File: src/rtl/cpu_pkg.sv
// rtl/cpu_pkg.sv - shared constants and state encoding for the multicycle CPU
package cpu_pkg;

    localparam int CPU_WIDTH = 32;

    typedef enum logic [2:0] {
        IDLE = 3'd0,
        MULT = 3'd1,
        DIV  = 3'd2,
        FIX  = 3'd3,
        DONE = 3'd4
    } state_t;

    // Cause code the main control unit selects through excpCtrl on a zero divisor
    localparam logic [1:0] EXCP_DIV_ZERO = 2'd2;

endpackage

File: src/rtl/mult_div_core.sv
// rtl/mult_div_core.sv - shift-add multiply / restoring divide datapath with sign fix-up
module mult_div_core
    import cpu_pkg::*;
#(
    parameter int WIDTH = CPU_WIDTH
) (
    input  logic             clk,
    input  logic             reset,
    input  logic             load_mult,
    input  logic             load_div,
    input  logic             step_mult,
    input  logic             step_div,
    input  logic             fix,
    input  logic [WIDTH-1:0] a,
    input  logic [WIDTH-1:0] b,
    output logic [WIDTH-1:0] hi,
    output logic [WIDTH-1:0] lo
);

    // acc holds {partial product, multiplier} for MULT and {remainder, quotient} for DIV
    logic [2*WIDTH-1:0] acc;
    logic [WIDTH-1:0]   opnd;
    logic               neg_lo;
    logic               neg_hi;
    logic               is_div;

    logic [WIDTH-1:0]   abs_a;
    logic [WIDTH-1:0]   abs_b;
    logic [WIDTH:0]     add_sum;
    logic [WIDTH:0]     shifted;
    logic [WIDTH:0]     trial;

    assign abs_a = a[WIDTH-1] ? -a : a;
    assign abs_b = b[WIDTH-1] ? -b : b;

    // One iteration's arithmetic: conditional add for MULT, trial subtract for DIV
    always_comb begin
        add_sum = {1'b0, acc[2*WIDTH-1:WIDTH]} + {1'b0, (acc[0] ? opnd : {WIDTH{1'b0}})};
        shifted = {acc[2*WIDTH-1:WIDTH], acc[WIDTH-1]};
        trial   = shifted - {1'b0, opnd};
    end

    // Operand latch and iteration register; magnitudes only, signs are applied at FIX
    always_ff @(posedge clk or posedge reset) begin
        if (reset) begin
            acc    <= '0;
            opnd   <= '0;
            neg_lo <= 1'b0;
            neg_hi <= 1'b0;
            is_div <= 1'b0;
        end else if (load_mult) begin
            acc    <= {{WIDTH{1'b0}}, abs_b};
            opnd   <= abs_a;
            neg_lo <= a[WIDTH-1] ^ b[WIDTH-1];
            neg_hi <= a[WIDTH-1] ^ b[WIDTH-1];
            is_div <= 1'b0;
        end else if (load_div) begin
            acc    <= {{WIDTH{1'b0}}, abs_a};
            opnd   <= abs_b;
            neg_lo <= a[WIDTH-1] ^ b[WIDTH-1];
            neg_hi <= a[WIDTH-1];
            is_div <= 1'b1;
        end else if (step_mult) begin
            acc <= {add_sum, acc[WIDTH-1:1]};
        end else if (step_div) begin
            // A borrow out of the trial subtract means the divisor did not fit: restore
            if (!trial[WIDTH]) begin
                acc <= {trial[WIDTH-1:0], acc[WIDTH-2:0], 1'b1};
            end else begin
                acc <= {shifted[WIDTH-1:0], acc[WIDTH-2:0], 1'b0};
            end
        end
    end

    // HI/LO are written only at FIX so they hold across IDLE and divide-by-zero
    always_ff @(posedge clk or posedge reset) begin
        if (reset) begin
            hi <= '0;
            lo <= '0;
        end else if (fix) begin
            if (is_div) begin
                hi <= neg_hi ? -acc[2*WIDTH-1:WIDTH] : acc[2*WIDTH-1:WIDTH];
                lo <= neg_lo ? -acc[WIDTH-1:0] : acc[WIDTH-1:0];
            end else begin
                {hi, lo} <= neg_lo ? -acc : acc;
            end
        end
    end

endmodule

File: src/rtl/mult_div_sequencer.sv
// rtl/mult_div_sequencer.sv - MULT/DIV control FSM, iteration counter and handshake outputs
module mult_div_sequencer
    import cpu_pkg::*;
#(
    parameter int WIDTH = CPU_WIDTH
) (
    input  logic             clk,
    input  logic             reset,
    input  logic             multControl,
    input  logic             divControl,
    input  logic [WIDTH-1:0] a,
    input  logic [WIDTH-1:0] b,
    output logic [WIDTH-1:0] hi,
    output logic [WIDTH-1:0] lo,
    output logic             busy,
    output logic             done,
    output logic             divZero
);

    localparam int CNT_W = $clog2(WIDTH);

    state_t           state;
    state_t           next_state;
    logic [CNT_W-1:0] cnt;
    logic             last_step;
    logic             load_mult;
    logic             load_div;
    logic             step_mult;
    logic             step_div;
    logic             fix;
    logic             dz_start;

    assign last_step = (cnt == CNT_W'(WIDTH - 1));

    // Next-state and datapath strobes; MULT has priority when both starts arrive
    always_comb begin
        next_state = state;
        load_mult  = 1'b0;
        load_div   = 1'b0;
        step_mult  = 1'b0;
        step_div   = 1'b0;
        fix        = 1'b0;
        dz_start   = 1'b0;
        case (state)
            IDLE: begin
                if (multControl) begin
                    load_mult  = 1'b1;
                    next_state = MULT;
                end else if (divControl) begin
                    if (b != '0) begin
                        load_div   = 1'b1;
                        next_state = DIV;
                    end else begin
                        dz_start   = 1'b1;
                        next_state = DONE;
                    end
                end
            end
            MULT: begin
                step_mult = 1'b1;
                if (last_step) next_state = FIX;
            end
            DIV: begin
                step_div = 1'b1;
                if (last_step) next_state = FIX;
            end
            FIX: begin
                fix        = 1'b1;
                next_state = DONE;
            end
            DONE:    next_state = IDLE;
            default: next_state = IDLE;
        endcase
    end

    // State register and iteration counter; counter runs only while stepping
    always_ff @(posedge clk or posedge reset) begin
        if (reset) begin
            state <= IDLE;
            cnt   <= '0;
        end else begin
            state <= next_state;
            cnt   <= (step_mult || step_div) && !last_step ? cnt + 1'b1 : '0;
        end
    end

    // Handshake outputs registered from the next state so they line up with it
    always_ff @(posedge clk or posedge reset) begin
        if (reset) begin
            busy    <= 1'b0;
            done    <= 1'b0;
            divZero <= 1'b0;
        end else begin
            busy    <= (next_state == MULT) || (next_state == DIV) || (next_state == FIX);
            done    <= (next_state == DONE);
            divZero <= dz_start;
        end
    end

    mult_div_core #(
        .WIDTH(WIDTH)
    ) u_core (
        .clk       (clk),
        .reset     (reset),
        .load_mult (load_mult),
        .load_div  (load_div),
        .step_mult (step_mult),
        .step_div  (step_div),
        .fix       (fix),
        .a         (a),
        .b         (b),
        .hi        (hi),
        .lo        (lo)
    );

endmodule
File: config.mk
export PLATFORM = ihp-sg13g2
export DESIGN_NAME = mult_div_sequencer
export DESIGN_NICKNAME = d
export VERILOG_FILES = /design/src/rtl/cpu_pkg.sv /design/src/rtl/mult_div_core.sv /design/src/rtl/mult_div_sequencer.sv
export SDC_FILE = /design/constraint.sdc
export NUM_CORES = 1
export LEC_CHECK = 0
export ABC_AREA = 1
export BUFFER_PORTS_ARGS = -buffer_cell sg13g2_buf_2
export CORE_MARGIN = 20
export CORE_UTILIZATION = 56
export CTS_CLUSTER_DIAMETER = 120
export CTS_CLUSTER_SIZE = 4
export DETAILED_ROUTE_END_ITERATION = 8
export PLACE_DENSITY_LB_ADDON = 0.08
export SLEW_MARGIN = 20
export SYNTH_ARGS = -nofsm -noshare
export SYNTH_HDL_FRONTEND = slang
export SYNTH_SLANG_ARGS = --single-unit
export TNS_END_PERCENT = 1
File: constraint.sdc
create_clock -name clk -period 4.1 [get_ports clk]
set_input_delay 0.82 -clock clk [delete_from_list [all_inputs] [get_ports clk]]
set_output_delay 0.82 -clock clk [all_outputs]
set_load 0.02 [all_outputs]
Word-level counts from Yosys, hierarchy flattened
Index checks and enable logic that the tools add are counted.
Widths: inputs -> output; s select.
Cells by class
  equality and inequality tests: 8
  $add $sub $neg: 8
  reduce and logical (&&, ||, !) cells: 10
  bitwise logic cells: 1
  mux-type cells: 40
Operator list (count)
  $mux 64: 6
  $mux 32: 9
  $neg 32->32: 4
  $neg 64->64: 1
  $add 32x32->33: 1
  $sub 33x32->33: 1
  $reduce_bool 32->1: 1
  $mux 1: 19
  $eq 3x2->1 const B: 4
  $mux 3: 4
  $pmux 3 s3: 1
  $eq 3x1->1 const B: 2
  $add 5x1->5 const B: 1
  $eq 5x5->1 const B: 1
  $mux 5: 1
  $reduce_bool 4->1: 1
  $eq 3x3->1 const B: 1
  $logic_not 3->1: 1
  $logic_or 1x1->1: 3
  $reduce_bool 2->1: 1
  $reduce_or 2->1: 1
  $logic_and 1x1->1: 1
  $logic_not 1->1: 1
  $xor 1x1->1: 1
Word-level totals
  word-level logic and storage cells: 79
  output and inout bits: 67
  bits in registers: 174

Longest topological paths before layout
Gate-level depths: netlist of the first run.
  depth after elaboration: 8
  mapped depth: 44

Cells and area by module
Synthesis of the first run repeated with hierarchy kept, for this count alone.
Second synthesis, totals
  cells, all modules: 2081
  area total of the unflattened synthesis: 26061.2 um^2
By module, submodules not included
  mult_div_core: times used 1, cells an instance 1994, area an instance 24896.3 um^2
  mult_div_sequencer: times used 1, cells an instance 87, area an instance 1164.8 um^2

Least setup slack after synthesis of the first run
OpenSTA, ideal clock, no wires.
  path kind: input to register
  start point: in b[1]
  end point: reg u_core.acc[22]
  cell stages on the path: 40
  data arrival time: 3.572 ns
  setup time: 0.127 ns
  slack: 0.401 ns
  data required time: 3.973 ns
  cells stage by stage: inv_1 -> nand3b_1 -> nand2b_1 -> nor3_1 -> inv_1 -> nor2_2 -> nand3b_1 -> nor2_2 -> inv_1 -> nor3_2 -> nand2b_2 -> nor2_1 -> inv_1 -> nor2_2 -> inv_2 -> nor3_2 -> nand2b_2 -> nor2_1 -> [... 4 more ...] -> nand2b_2 -> nor2_1 -> inv_1 -> nor2_2 -> inv_2 -> nor3_2 -> nand2b_2 -> nor3_2 -> nand3_1 -> nand2_2 -> buf_8 -> nand2_2 -> nor2_2 -> buf_4 -> inv_4 -> buf_16 -> buf_4 -> o21ai_1
On the way
  longest elaborated chain between the ends: 7
RTL lines
  start, declared: RTL line mult_div_sequencer.sv:12  | input logic [WIDTH-1:0] b,
  parallel branches: the longest is 7 deep, another holds $neg 32->32
  end signal, assigned: RTL line mult_div_core.sv:52  | acc <= {{WIDTH{1'b0}}, abs_b};
  end signal, assigned: RTL line mult_div_core.sv:58  | acc <= {{WIDTH{1'b0}}, abs_a};
  end signal, assigned: RTL line mult_div_core.sv:64  | acc <= {add_sum, acc[WIDTH-1:1]};
  end, declared: RTL line mult_div_core.sv:21  | logic [2*WIDTH-1:0] acc;
Several ways; the timed one is not identified.
A chain may end at the register's enable or synchronous reset.

Worst setup path in the final report of the first run
  start point: reg u_core.acc[0]
  end point: reg u_core.lo[24]
On the way
  longest elaborated chain between the ends: 3
RTL lines
  $neg 64->64 / $neg 32->32 (equally long branches): RTL line mult_div_core.sv:85, mult_div_core.sv:83
  $mux 64 / $mux 32 (equally long branches): RTL line mult_div_core.sv:85, mult_div_core.sv:83
  $mux 32 (*): RTL line mult_div_core.sv:81  | if (is_div) begin
  end signal, assigned: RTL line mult_div_core.sv:83  | lo <= neg_lo ? -acc[WIDTH-1:0] : acc[WIDTH-1:0];
  end signal, assigned: RTL line mult_div_core.sv:85  | {hi, lo} <= neg_lo ? -acc : acc;
  end, declared: RTL line mult_div_core.sv:17  | output logic [WIDTH-1:0] lo
Every way passes the cells marked *; elsewhere a longest branch is shown, timed or not.

==> results.ini, run 1 <==
[timing]
slew_violations = 0
fin_tns_setup_ns = -0.117
skew_ns = 0.0127
max_freq_ghz = 0.237
finalHoldViolCount = 0
fin_ws_ns = -0.117
fanout_violations = 1
period_share_pct = 103
worst_pin_slew_ns = 0.714
timing.final.crit_period_ns = 4.22
rsz0062_at_grt = yes
setup_violations = 1
slew_headroom_pct = 71.5

[route]
wl_metal4_mm = 4.61
antenna_left = 0
vias = 14968
wirelength_mm = 63.6
drt-metal2-wl_mm = 31.6
drtIter0Drc = 1162
metal3WireLength_mm = 27.4
viasPerCell = 6.37
dr.pass1.iters = 6
drcViolationCount = 0
wl_per_cell_microns = 27.1

[floorplan]
pin_count = 135
core_sq_mm = 0.0444
start_util_pct = 57.8
dieArea_sq_mm = 0.0646
fp.dieW_microns = 254
taps = 0
dieHeight_microns = 254
rows = 55

[clock_network]
cts_made_buffers = 49
cts_tree = done
clock_path_buffers = 3
ctsRootBufferMaster = buf_8
path_clk_slew_ns = 0.03
clk_latency_ns = 0.38
h-tree-depth = 5
cts_sinks = 173

[critical_path]
cp-end-kind = register
max_stage_delay_ns = 0.25
cp-start-kind = register
cp_max_fo = 5
cp.required_ns = 4.35
criticalPathCategory = register to register
cp.arrival_ns = 4.46
critPathSlowestCell = dfrbpq_2
crit_path_frequent_cell = buf_1

[flow_run]
max-cap-violations = 0

[synthesis]
synth.avg_cell_area_sq_um = 12.4
ys_ff_latch = 173
yosysSeqAreaShare_pct = 33.0
synth_area_leaders = dfrbpq_1 (33%), nand2_1 (10%), o21ai_1 (9.2%), a21oi_1 (8.4%), nor2_1 (6.6%)
synth_top_cell_area_share_pct = 33.0
ys_types = 33
synth_most_common_cell = nand2_1
synth_warnings = 1
synthTopCellsByCount = nand2_1 (363), o21ai_1 (260), a21oi_1 (238)
synth_area_leader_cell = dfrbpq_1
ys.flop_type = dfrbpq_1
postSynthCellCount = 2073
synthesis.nets = 2141
netlist_area_sq_mm = 0.0257

[place]
pre_cts_ws_ns = -0.151
dp_hpwl_mm = 51.0
place_inst = 2239
port-buffer-count = 134
routabilityCongestion = 0.552

[outcome]
status = finished, violations left
violations = max-fanout violations, negative setup slack

[power_and_ir_drop]
powerDensity_mw_per_mm2 = 408
peakVddDrop_mv = 8.84
finalPower_mw = 11.6
p_leak_nw = 1140

[final_layout]
nets = 2406
drive_above_1_share_pct = 14.0
n_fill_cell = 2456
antenna_cells = 0
fin_cells = 2349
syn2layout_area_growth_pct = 10.9

[global_routing]
grt-ovfl-total = 0
grt.total_usage_pct = 12.6
grt_max_degree = 17
grt_pass1_wl_mm = 95.6
antenna_found_initial = 0
grt_pass1_vias = 13892

[worst_hold_path]
holdCritPathClass = register to register

cell type report:
cell class	count	area, sq um	area share, %
Clock inverter	13	70.8	0.248
Timing Repair Buffer	363	3040	10.7
Sequential cell	173	8480	29.8
Inverter	197	1200	4.21
Clock buffer	49	1500	5.28
Multi-Input combinational cell	1554	14200	49.8
metal layers:
metal | up-vias | share of wire [%] | GRT usage (%)
Metal5 | - | 0.022 | 0
Metal1 | 7394 | - | -
Metal4 | 8 | 7.2 | 0.442
Metal2 | 6886 | 50 | 32.1
Metal3 | 680 | 43 | 19.4
registers in the layout, indices dropped and copies added (netlist names), 2 cells and up:
| register | flops |
|---|---|
| u_core.hi | 32 |
| cnt | 5 |
| u_core.opnd | 32 |
| u_core.lo | 32 |
| state | 2 |
| u_core.acc | 64 |
cells in the final DEF (no fill, tap or decap):
cell type  netlist  layout
dfrbpq_1       173     170
nand2_1        363     363
nand2_2         22      22
buf_16           3      16
nor4_2           1       1
inv_16           1       1
nand2b_2         5       5
or3_1            1       1
buf_1           83     194
nor2b_1         27      27
nand3b_1         9       9
inv_1          157     169
nand2b_1        24      24
nor2_2          21      23
dfrbpq_2         0       3
buf_2           11     155
buf_8           29      36
nand3_1         86      86
nor3_1          55      55
nor2_1         232     230
nor4_1           7       7
and2_1           3       3
a21oi_1        238     235
a22oi_1         22      22
o21ai_1        260     260
inv_2           32      33
xnor2_1        116     116
buf_4           23      11
a21oi_2          5       8
nand4_1         10      10
nor3_2           9       9
xor2_1          30      30
inv_4            7       7
a21o_1           8       8
worst max-delay path, delay by kind of cell (launching register included):
kind | cells | cell delay, ns
AOI/OAI and AO/OA | 1 | 0.08
and+or+nand+nor | 17 | 1.81
xor gates and xnor gates | 1 | 0.11
buffers and inverters | 25 | 1.83
DFF | 1 | 0.25
path summary, 6_finish.rpt:
kind                                     from             to  slack [ns]  depth (start not counted)
min in group asynchronous               reset  u_core.lo[29]        0.85                          2
worst min register to register         cnt[0]         cnt[0]        0.28                          1
worst max register to register  u_core.acc[0]  u_core.lo[24]       -0.12                         44
worst max-delay path            u_core.acc[0]  u_core.lo[24]       -0.12                         44
max in group asynchronous               reset  u_core.lo[12]        2.27                          7
worst min-delay path                   cnt[0]         cnt[0]        0.28                          1
repair_timing:
item | CTS | global route
setup endpoints to repair | 0 | 102
gates resized for setup | 0 | 34
hold buffers | 0 | 0
setup buffers | 0 | 48
power by group:
group / internal [mW] / switching (mW)
logic: 2.13 / 3.80
clock network: 1.17 / 0.588
registers: 3.45 / 0.480
through the flow:
step	util (%)	hold WS [ns]	area, sq um
3_3_place_gp	59.5	0.257	26400
6_report	64.1	0.279	28500
4_1_cts	63.1	0.272	28000
3_5_place_dp	59.5	0.265	26400
5_1_grt	64.1	0.309	28500
2_1_floorplan	-	0.246	25700
cell families (layout without fill, tap and decap cells):
logic type,Yosys count,count (layout),synth area share (%)
AOI/OAI and AO/OA,533,533,19.2
xor gates and xnor gates,146,146,8.25
buffers and inverters,346,622,11.9
DFF,173,173,33.0
and+or+nand+nor,875,875,27.7
(Power assumes the default switching activity.)
==> run 2: changes to the inputs <==
Settings changed: ABC_AREA 1 to default.
==> results.ini, run 2 <==
[outcome]
status = finished, violations left
violations = max-fanout violations

[clock_network]
cts_sinks = 173  ; unchanged
hold_buffers = 0  ; unchanged
h-tree-depth = 5  ; unchanged
ctsRootBufferMaster = buf_8
clk_latency_ns = 0.37  ; about the same
cts_resized = 0  ; unchanged
cts_tree = done
clock_path_buffers = 3  ; unchanged
cts_setup_buffers = 0  ; unchanged
path_clk_slew_ns = 0.03  ; about the same
cts_made_buffers = 49  ; unchanged

[synthesis]
synth_compound_area_share_pct = 20.5  ; +1.3 points
synthesis.nets = 2337  ; +9.2%
synthSimpleGateAreaFrac_pct = 25.6  ; -2.0 points
synth_most_common_cell = o21ai_1
ys_ff_latch = 173  ; unchanged
ys_types = 37  ; +12%
synth_area_leader_cell = dfrbpq_1
synthMuxAreaShare_pct = 1.71  ; +1.7 points
postSynthCellCount = 2269  ; +9.5%
synth.avg_cell_area_sq_um = 12.6  ; +1.6%
yosysSeqAreaShare_pct = 29.7  ; -3.3 points
synthTopCellsByCount = o21ai_1 (345), nand2_1 (339), buf_1 (222)
synth_top_cell_area_share_pct = 29.7  ; -3.3 points
synth_comb_area_leader = simple AND/OR/NAND/NOR gates
synth_xor_area_share_pct = 12.1  ; +3.9 points
netlist_area_sq_mm = 0.0286  ; +11%
synth_warnings = 1  ; unchanged
synth_area_leaders = dfrbpq_1 (30%), o21ai_1 (11%), nand2_1 (8.6%), xnor2_1 (7.9%), buf_1 (5.6%)
ys.flop_type = dfrbpq_1

[power_and_ir_drop]
powerDensity_mw_per_mm2 = 393  ; -3.5%
peakVddDrop_mv = 10.4  ; +17%
p_leak_nw = 1380  ; +21%
finalPower_mw = 12.0  ; +3.5%

[timing]
fanout_violations = 1  ; unchanged
worst_pin_slew_ns = 0.513  ; -0.201 ns
finalHoldViolCount = 0  ; unchanged
period_share_pct = 85.0  ; -18 points
fin_tns_setup_ns = 0  ; +0.117 ns
setup_violations = 0  ; -1
slew_violations = 0  ; unchanged
holdWs_ns = 0.279  ; -0.000762 ns
slew_headroom_pct = 79.5  ; +8.0 points
timing.final.crit_period_ns = 3.49  ; -0.732 ns
max_freq_ghz = 0.287  ; +21%
fin_ws_ns = 0.615  ; +0.732 ns
rsz0062_at_grt = no
skew_ns = 0.0106  ; -0.00204 ns

[global_routing]
grt_max_degree = 17  ; unchanged
grt_pass1_vias = 15423  ; +11%
grt_pass1_wl_mm = 105  ; +9.9%
grt.total_usage_pct = 12.6  ; -0.040 points
grt-ovfl-total = 0  ; unchanged
antenna_found_initial = 0  ; unchanged

[place]
pre_cts_ws_ns = 0.289  ; +0.441 ns
routabilityCongestion = 0.564  ; +2.2%
port-buffer-count = 134  ; unchanged
place_area_sq_mm = 0.0290  ; +9.7%
dp_hpwl_mm = 55.4  ; +8.5%
place_inst = 2354  ; +5.1%

[critical_path]
cp.arrival_ns = 3.73  ; -0.73 ns
cp.required_ns = 4.34  ; about the same
max_stage_delay_ns = 0.25  ; about the same
criticalPathCategory = input port to register
path_cells = buf_2, or4_1, or4_1, nor4_2, nand4_1, or3_1, or4_1, or3_1, or3_1, nor4_2, a21oi_1, a21oi_2, buf_8, buf_1, buf_1, nand2_1, o21ai_1
cp-end-kind = register
r2r_setup_slack_ns = 0.62  ; +0.74 ns
cp_max_fo = 8  ; +3
cp-start-kind = input port
critPathSlowestCell = or4_1

[floorplan]
start_util_pct = 56.8  ; -1.1 points
dieHeight_microns = 266  ; +4.6%
rows = 59  ; +7.3%
pin_count = 135  ; unchanged
dieArea_sq_mm = 0.0707  ; +9.4%
fp.dieW_microns = 266  ; +4.6%
taps = 0  ; unchanged
core_sq_mm = 0.0503  ; +13%

[final_layout]
multiInputGateArea_sq_mm = 0.0171  ; +21%
drive_above_1_share_pct = 8.49  ; -5.6 points
area.sequential_sq_mm = 0.00848  ; about the same
stdcell_area_sq_mm = 0.0306  ; +7.3%
regMostFlops = u_core.acc
syn2layout_area_growth_pct = 6.93
fin_cells = 2416  ; +2.9%
final_common_cell = o21ai_1
final_util_pct = 60.7  ; -3.4 points
final_cell_mix = o21ai_1 (345), nand2_1 (339), buf_1 (234), dfrbpq_1 (173), a21oi_1 (163)
nets = 2473  ; +2.8%
largest_register_ff_count = 64  ; unchanged
n_fill_cell = 2844  ; +16%
antenna_cells = 0  ; unchanged

[route]
wirelength_mm = 68.7  ; +8.1%
drt-metal2-wl_mm = 33.1  ; +4.8%
dr.pass1.iters = 5  ; -1
wl_metal4_mm = 3.95  ; -14%
vias = 16027  ; +7.1%
antenna_left = 0  ; unchanged
drtIter0Drc = 1017  ; -12%
viasPerCell = 6.63  ; +4.1%
wl_per_cell_microns = 28.5  ; +5.1%
metal3WireLength_mm = 31.7  ; +16%
drcViolationCount = 0  ; unchanged

[flow_run]
max-cap-violations = 0  ; unchanged

[worst_hold_path]
holdCritPathClass = register to register

==> run 2: cell families (layout without fill, tap and decap cells) <==
kind of cell | count (synthesis) | in the layout
mux | 27 | 27
buf+inv | 354 | 501
flops | 173 | 173
simple gates | 866 | 866
compound gates | 610 | 610
xor+xnor | 239 | 239
==> run 2: worst paths after layout <==
| check | startpoint | endpoint | cells past startpoint |
|---|---|---|---|
| setup / recovery | b[0] | u_core.acc[28] | 17 |
| hold / removal | u_core.lo[30] | u_core.lo[30] | 2 |
| setup reg to reg | u_core.opnd[4] | u_core.acc[47] | 16 |
| hold reg to reg | u_core.lo[30] | u_core.lo[30] | 2 |
| max in group asynchronous | reset | u_core.acc[9] | 6 |
| min in group asynchronous | reset | u_core.lo[28] | 3 |
==> run 2: layout make-up <==
class,instances,share of cell area (%)
timing repair buffer,377,9.92
clock buffer,49,4.92
inverter,62,1.11
multi-input combinational,1742,56.1
clock inverter,13,0.232
sequential,173,27.7
==> run 2: where the power goes <==
group          internal (mW)  total [mW]  switching, mW
Sequential              3.38        3.90          0.519
Clock                   1.17        1.78          0.607
Combinational           2.45        6.34           3.89
==> run 2: per-layer routing <==
metal,up-vias,GRT usage (%),share of wire [%]
Metal2,7434,30.1,48
Metal4,7,0.431,5.7
Metal3,597,20.8,46
Metal5,-,0,0.079
Metal1,7989,-,-
==> run 2: worst max-delay path, delay by kind of cell <==
family | cells | cell delay [ns]
compound gates | 3 | 0.44
simple gates | 10 | 1.89
buf+inv | 4 | 0.57
